`src/rtl/pipe_hazard_ctrl.sv`:
```
// ---------------------------------------------------------------------------
// pipe_hazard_ctrl
//
// Purpose:
//   Central stall/flush controller for a classic 5-stage pipeline. It decides
//   every cycle what each pipeline register does (normal, flush, hold) and
//   whether the PC keeps its value. It covers memory freezes, taken branches,
//   jumps, multi-cycle multiply/divide occupancy and load-use hazards.
//
// Parameters:
//   REG_W    - register-specifier width
//   LOAD_LAT - load-use bubble cycles (1..7)
//   MD_LAT   - multiply/divide busy cycles (2..63)
//
// Ports:
//   clk                 in   rising-edge clock
//   reset               in   synchronous, active-high reset
//   mem_busy            in   data memory not ready; freeze the whole pipe
//   ex_mem_branch_taken in   branch resolved taken in MEM
//   id_ex_jump          in   J-type instruction in EX
//   id_ex_mem_read      in   load in EX
//   id_ex_rt            in   load destination register
//   if_id_rs, if_id_rt  in   source registers of the instruction in ID
//   md_start            in   multiply/divide entering execution in EX
//   if_id_op            out  IF/ID register control (00 normal, 01 flush, 10 hold)
//   id_ex_op            out  ID/EX register control
//   ex_mem_op           out  EX/MEM register control
//   pc_hold             out  1 = PC keeps its value
//   stall_cycles        out  (HAZARD_PERF_CNT_EN only) cycles stalled, excluding freezes
//   flush_events        out  (HAZARD_PERF_CNT_EN only) branch/jump flush cycles
//
// Configuration macro:
//   HAZARD_PERF_CNT_EN - adds the two 32-bit performance counters.
// ---------------------------------------------------------------------------
module pipe_hazard_ctrl #(
  parameter int REG_W    = 5,
  parameter int LOAD_LAT = 1,
  parameter int MD_LAT   = 32
) (
  input  logic             clk,
  input  logic             reset,
  input  logic             mem_busy,
  input  logic             ex_mem_branch_taken,
  input  logic             id_ex_jump,
  input  logic             id_ex_mem_read,
  input  logic [REG_W-1:0] id_ex_rt,
  input  logic [REG_W-1:0] if_id_rs,
  input  logic [REG_W-1:0] if_id_rt,
  input  logic             md_start,
  output logic [1:0]       if_id_op,
  output logic [1:0]       id_ex_op,
  output logic [1:0]       ex_mem_op,
  output logic             pc_hold
`ifdef HAZARD_PERF_CNT_EN
  ,
  output logic [31:0]      stall_cycles,
  output logic [31:0]      flush_events
`endif
);

  localparam logic [1:0] OP_NORMAL = 2'b00;
  localparam logic [1:0] OP_FLUSH  = 2'b01;
  localparam logic [1:0] OP_HOLD   = 2'b10;

  // The first stall cycle is spent in IDLE, so LOAD_STALL only has to cover
  // the remaining LOAD_LAT-1 cycles, i.e. a counter start of LOAD_LAT-2.
  localparam logic [5:0] LOAD_INIT = (LOAD_LAT > 1) ? 6'(LOAD_LAT - 2) : 6'd0;
  localparam logic [5:0] MD_INIT   = 6'(MD_LAT - 1);

  typedef enum logic [1:0] {
    IDLE       = 2'd0,
    LOAD_STALL = 2'd1,
    MD_BUSY    = 2'd2
  } state_t;

  state_t     state_q, state_d;
  logic [5:0] cnt_q, cnt_d;
  logic       load_use;

  // Register 0 is hard-wired zero, so a load targeting it never creates a
  // real dependency.
  assign load_use = id_ex_mem_read && (id_ex_rt != '0) &&
                    ((id_ex_rt == if_id_rs) || (id_ex_rt == if_id_rt));

  always_ff @(posedge clk) begin
    state_q <= state_d;
    cnt_q   <= cnt_d;
  end

  // Priority chain: reset, mem_busy, branch, then per-state handling where
  // jump beats load-use and load-use beats md_start.
  always_comb begin
    state_d   = state_q;
    cnt_d     = cnt_q;
    if_id_op  = OP_NORMAL;
    id_ex_op  = OP_NORMAL;
    ex_mem_op = OP_NORMAL;
    pc_hold   = 1'b0;

    if (reset) begin
      state_d = IDLE;
      cnt_d   = 6'd0;
    end else if (mem_busy) begin
      if_id_op  = OP_HOLD;
      id_ex_op  = OP_HOLD;
      ex_mem_op = OP_HOLD;
      pc_hold   = 1'b1;
    end else if (ex_mem_branch_taken) begin
      // A taken branch squashes the younger instructions, including the one
      // stalled in a load bubble or a multiply/divide in progress.
      if_id_op = OP_FLUSH;
      id_ex_op = OP_FLUSH;
      state_d  = IDLE;
      cnt_d    = 6'd0;
    end else begin
      case (state_q)
        IDLE: begin
          if (id_ex_jump) begin
            if_id_op = OP_FLUSH;
          end else if (load_use) begin
            if_id_op = OP_HOLD;
            id_ex_op = OP_FLUSH;
            pc_hold  = 1'b1;
            if (LOAD_LAT > 1) begin
              state_d = LOAD_STALL;
              cnt_d   = LOAD_INIT;
            end
          end else if (md_start) begin
            state_d = MD_BUSY;
            cnt_d   = MD_INIT;
          end
        end
        LOAD_STALL: begin
          if_id_op = OP_HOLD;
          id_ex_op = OP_FLUSH;
          pc_hold  = 1'b1;
          if (cnt_q == 6'd0) begin
            state_d = IDLE;
          end else begin
            cnt_d = cnt_q - 6'd1;
          end
        end
        MD_BUSY: begin
          // The multiply/divide stays in EX while bubbles drain into MEM.
          if_id_op  = OP_HOLD;
          id_ex_op  = OP_HOLD;
          ex_mem_op = OP_FLUSH;
          pc_hold   = 1'b1;
          if (cnt_q == 6'd0) begin
            state_d = IDLE;
          end else begin
            cnt_d = cnt_q - 6'd1;
          end
        end
        default: begin
          state_d = IDLE;
          cnt_d   = 6'd0;
        end
      endcase
    end
  end

`ifdef HAZARD_PERF_CNT_EN
  logic [31:0] stall_cycles_q, stall_cycles_d;
  logic [31:0] flush_events_q, flush_events_d;

  always_ff @(posedge clk) begin
    stall_cycles_q <= stall_cycles_d;
    flush_events_q <= flush_events_d;
  end

  // Only branches and jumps ever flush IF/ID, so that op identifies a flush
  // event; memory freezes are excluded from the stall count.
  always_comb begin
    stall_cycles_d = stall_cycles_q;
    flush_events_d = flush_events_q;
    if (reset) begin
      stall_cycles_d = 32'd0;
      flush_events_d = 32'd0;
    end else begin
      if (pc_hold && !mem_busy) begin
        stall_cycles_d = stall_cycles_q + 32'd1;
      end
      if (if_id_op == OP_FLUSH) begin
        flush_events_d = flush_events_q + 32'd1;
      end
    end
  end

  assign stall_cycles = stall_cycles_q;
  assign flush_events = flush_events_q;
`else
  // Counters are not built; the controller behaves identically without them.
`endif

endmodule

```
`config.mk`:
```
export PLATFORM = ihp-sg13g2
export DESIGN_NAME = pipe_hazard_ctrl
export DESIGN_NICKNAME = d
export VERILOG_FILES = /design/src/rtl/pipe_hazard_ctrl.sv
export SDC_FILE = /design/constraint.sdc
export NUM_CORES = 1
export LEC_CHECK = 0
export BUFFER_PORTS_ARGS = -buffer_cell sg13g2_buf_4
export CORE_AREA = 22 22 85 88
export DETAILED_ROUTE_END_ITERATION = 8
export DIE_AREA = 0 0 107 110
export GPL_ROUTABILITY_DRIVEN = 0
export SETUP_SLACK_MARGIN = 0.1
export SYNTH_ARGS = -nofsm -noshare
export SYNTH_HDL_FRONTEND = slang
export SYNTH_SLANG_ARGS = --single-unit
```
`constraint.sdc`:
```
create_clock -name clk -period 1.8 [get_ports clk]
set_clock_uncertainty 0.15 [all_clocks]
set_input_delay 0.54 -clock clk [delete_from_list [all_inputs] [get_ports clk]]
set_output_delay 0.54 -clock clk [all_outputs]
set_load 0.02 [all_outputs]
```
==> results by group <==
Critical path
  • Crit. End Element: output pin
  • CP arrival: 1.35 ns
  • Startpoint types: input port
  • Worst Setup Path Type: input port to output pin
  • Worst reg2reg startpoint: cnt_q[0]$_SDFFE_PP0P_
  • Register-to-register setup slack: 0.34 ns
  • R2R depth: 6
  • CP max FO: 3
  • Critical Path RT: 1.11 ns
  • RR Endpoint: cnt_q[4]$_SDFFE_PP0P_

Placement
  • Dpl hpwl: about 2.7 mm
  • DP Worst Slack: -0.213 ns
  • PortBufs: 28
  • Placed Area: 1800 um2
  • Dpl cells: 144

Clocking
  • Clock-pin slew on the worst setup and hold paths: 0.04 ns
  • Htree depth: 1
  • Clock latency on the worst-skew pair: 0.15 ns
  • Sink Count: 7
  • Total CTS buffers: 3
  • Clk buf depth: 2
  • Root Buffer: buf_2
  • CTS tree: done

Cells and area
  • Finished Cell Area: 1920 um2
  • Share of cells above drive strength 1: 26.3%
  • Area delta synth->final: 51.2%
  • Diode count: 0
  • Layout Cells excl Fill: 152
  • Final nets: about 180
  • # fillers: ~260

STA
  • Setup_tns: -0.668 ns
  • Period utilization: 114%
  • Final WS setup: -0.245 ns
  • Final setup fails: 3
  • Fin. max-slew vios: 0
  • Final hold vios: 0
  • Max-fanout violation count: 0
  • Fin crit period: a little over 2 ns
  • Slew at the pin closest to its max-slew limit: 0.215 ns
  • RSZ-0062 raised after global routing: true
  • FMAX: approximately 0.49 GHz
  • Slew headroom: 91.4%

Power
  • Leak pwr: 0.143 uW
  • Sw Ratio: a little under a quarter
  • Peak VDD IR: 0.00139 V
  • Seq pwr share: 53.9%
  • Internal: 321 uW
  • Design Power: 418 uW
  • Clk pwr share: 16.2%
  • Switching power: 96.2 uW
  • Pwr/cell area: 217 nW/um2
  • Logic pwr share: 29.9%

Detailed routing
  • Avg WL per Cell: 21.6 um
  • Drt initial violations: 45
  • # DRC: 0
  • Routed Antenna Nets: 0
  • Drt first pass iters: 4
  • Routed WL: about 3.3 mm
  • Via Count: 831
  • Via density: 5.47

Yosys
  • Distinct cells, synth: 22
  • Avg Cell Area, Syn: ~13 um2
  • Synth Cell Area: 1270 um2
  • Top post-synthesis cells by area: dfrbpq_1 27%, xor2_1 11%, o21ai_1 7.8%
  • Yosys warns: 1
  • Main synth FF type: dfrbpq_1
  • Register area share after synthesis: between 20% and 30%
  • Synth top area share: 27.0%
  • Area leader, netlist: dfrbpq_1
  • Seq cells post-synth: 7
  • Synthesized instance count: 101

Min path
  • Worst Hold Endpoint: cnt_q[5]$_SDFFE_PP0P_
  • Min-Delay Path Class: register to register
  • Hold path startpoint: cnt_q[5]$_SDFFE_PP0P_
  • WHS Path Cells: 2

Floorplanning
  • IO Pins: 29
  • Site row count: 17
  • Die footprint: roughly 12000 um2
  • Core area: 4040 um2
  • Die Ht: 110 um
  • Initial core utilization: 31.5%
  • Die Wd: 107 um
  • Inserted tap cell count: 0

Global route
  • Initial antenna violation count: 0
  • All-Layer GR Usage: 3.95%
  • Vias in the first global route: 856
  • Total gr overflow: 0
  • Global-route wire length before repair: 5.08 mm
  • Largest net degree at the start of global routing: 9

Flow run
  • Max cap viols: 0

Status
  • Failing checks: setup timing
  • Outcome: finished, violations left
==> metal layers <==
layer   track usage (%)  routed length, um  vias to the layer above
Metal1                -                  -                      449
Metal2             10.6               1990                      367
Metal5                0                  0                        -
Metal4                0                 53                        0
Metal3             5.73               1240                       15
==> power groups by stage <==
stage,clock (uW),sequential (uW),combinational (uW)
after floorplan,0,226,61.8
after global placement,0,228,114
after detailed placement,0,228,115
after CTS,70.3,225,116
after global routing,80.1,225,136
final,67.5,225,125
==> cells in the mapped netlist, types with 3 or more instances <==
cell / instances
or4_1: 4
nor3_1: 9
nor3_2: 3
xor2_1: 10
inv_1: 8
and2_1: 3
dfrbpq_1: 7
a221oi_1: 3
o21ai_1: 11
nand2b_1: 4
nand2_1: 6
buf_1: 3
nand3b_1: 4
a21oi_1: 6
nor2_1: 10
==> how the worst max path moves through the flow <==
stage,startpoint,endpoint,slack (ns),cells after the start
2_1_floorplan,id_ex_rt[0],if_id_op[1],-0.20,6
3_3_place_gp,id_ex_rt[4],if_id_op[1],-0.19,8
3_5_place_dp,id_ex_rt[0],id_ex_op[0],-0.21,8
4_1_cts,id_ex_rt[0],id_ex_op[0],-0.21,8
5_1_grt,id_ex_rt[0],if_id_op[1],-0.30,7
6_report,id_ex_rt[0],id_ex_op[0],-0.24,8
==> registers in the layout, summed over array words and instances (netlist names) <==
register,flops
state_q,1
cnt_q,6
==> what timing repair did <==
| item | in CTS | in global routing |
|---|---|---|
| endpoints found under the setup margin | 4 | 9 |
| setup buffers | 0 | 4 |
| hold buffers | 0 | 0 |
| gates resized for setup | 0 | 7 |
| pin swaps | 0 | 5 |
==> final cells by class <==
class	instances	area, um2	share of cell area (%)
multi-input cells	81	882	45.8
repair buffers	45	572	29.7
flip-flops and latches	7	343	17.8
tie cells	7	50.8	2.64
inverters	8	43.5	2.26
clock buffers	3	27.2	1.42
clock inverters	1	5.44	0.283
==> logic make-up (layout without fill, tap and decap cells) <==
group                     after synthesis  count (layout)  share of synthesized area (%)
DFF                                     7               7                           27.0
and+or+nand+nor                        48              48                           36.8
buffers and inverters                  12              57                           5.85
AOI/OAI and AO/OA                      23              23                           18.4
other                                   1               7                          0.571
xor gates and xnor gates               10              10                           11.4
==> worst max-delay path, cell delays in order <==
cell,delay (ns)
buf_16,0.06
or4_1,0.22
o21ai_1,0.15
buf_1,0.11
nor2_1,0.04
a21oi_1,0.09
nor3_2,0.05
buf_4,0.08
==> per-stage QoR <==
stage | util, % | hold slack, ns
5_1_grt | 47.6 | 0.168
3_3_place_gp | 44.5 | 0.129
2_1_floorplan | - | 0.113
4_1_cts | 45.4 | 0.150
3_5_place_dp | 44.5 | 0.135
6_report | 47.6 | 0.148
==> cell usage in the layout (no fill, tap or decap) <==
cell	count
buf_8	1
a221oi_1	3
nand3b_1	4
nor3_1	5
xor2_1	10
buf_1	16
tiehi	7
nor2b_1	2
or3_1	1
or4_1	4
a22oi_1	1
nor2_1	10
and2_1	3
buf_2	4
buf_4	26
buf_16	1
nand2_1	6
a21oi_1	5
o21ai_1	11
a21o_1	2
dfrbpq_1	7
inv_1	9
nand3_1	2
nand2b_1	4
a21oi_2	1
nor3_2	7
Power figures use the tool's default switching activity.
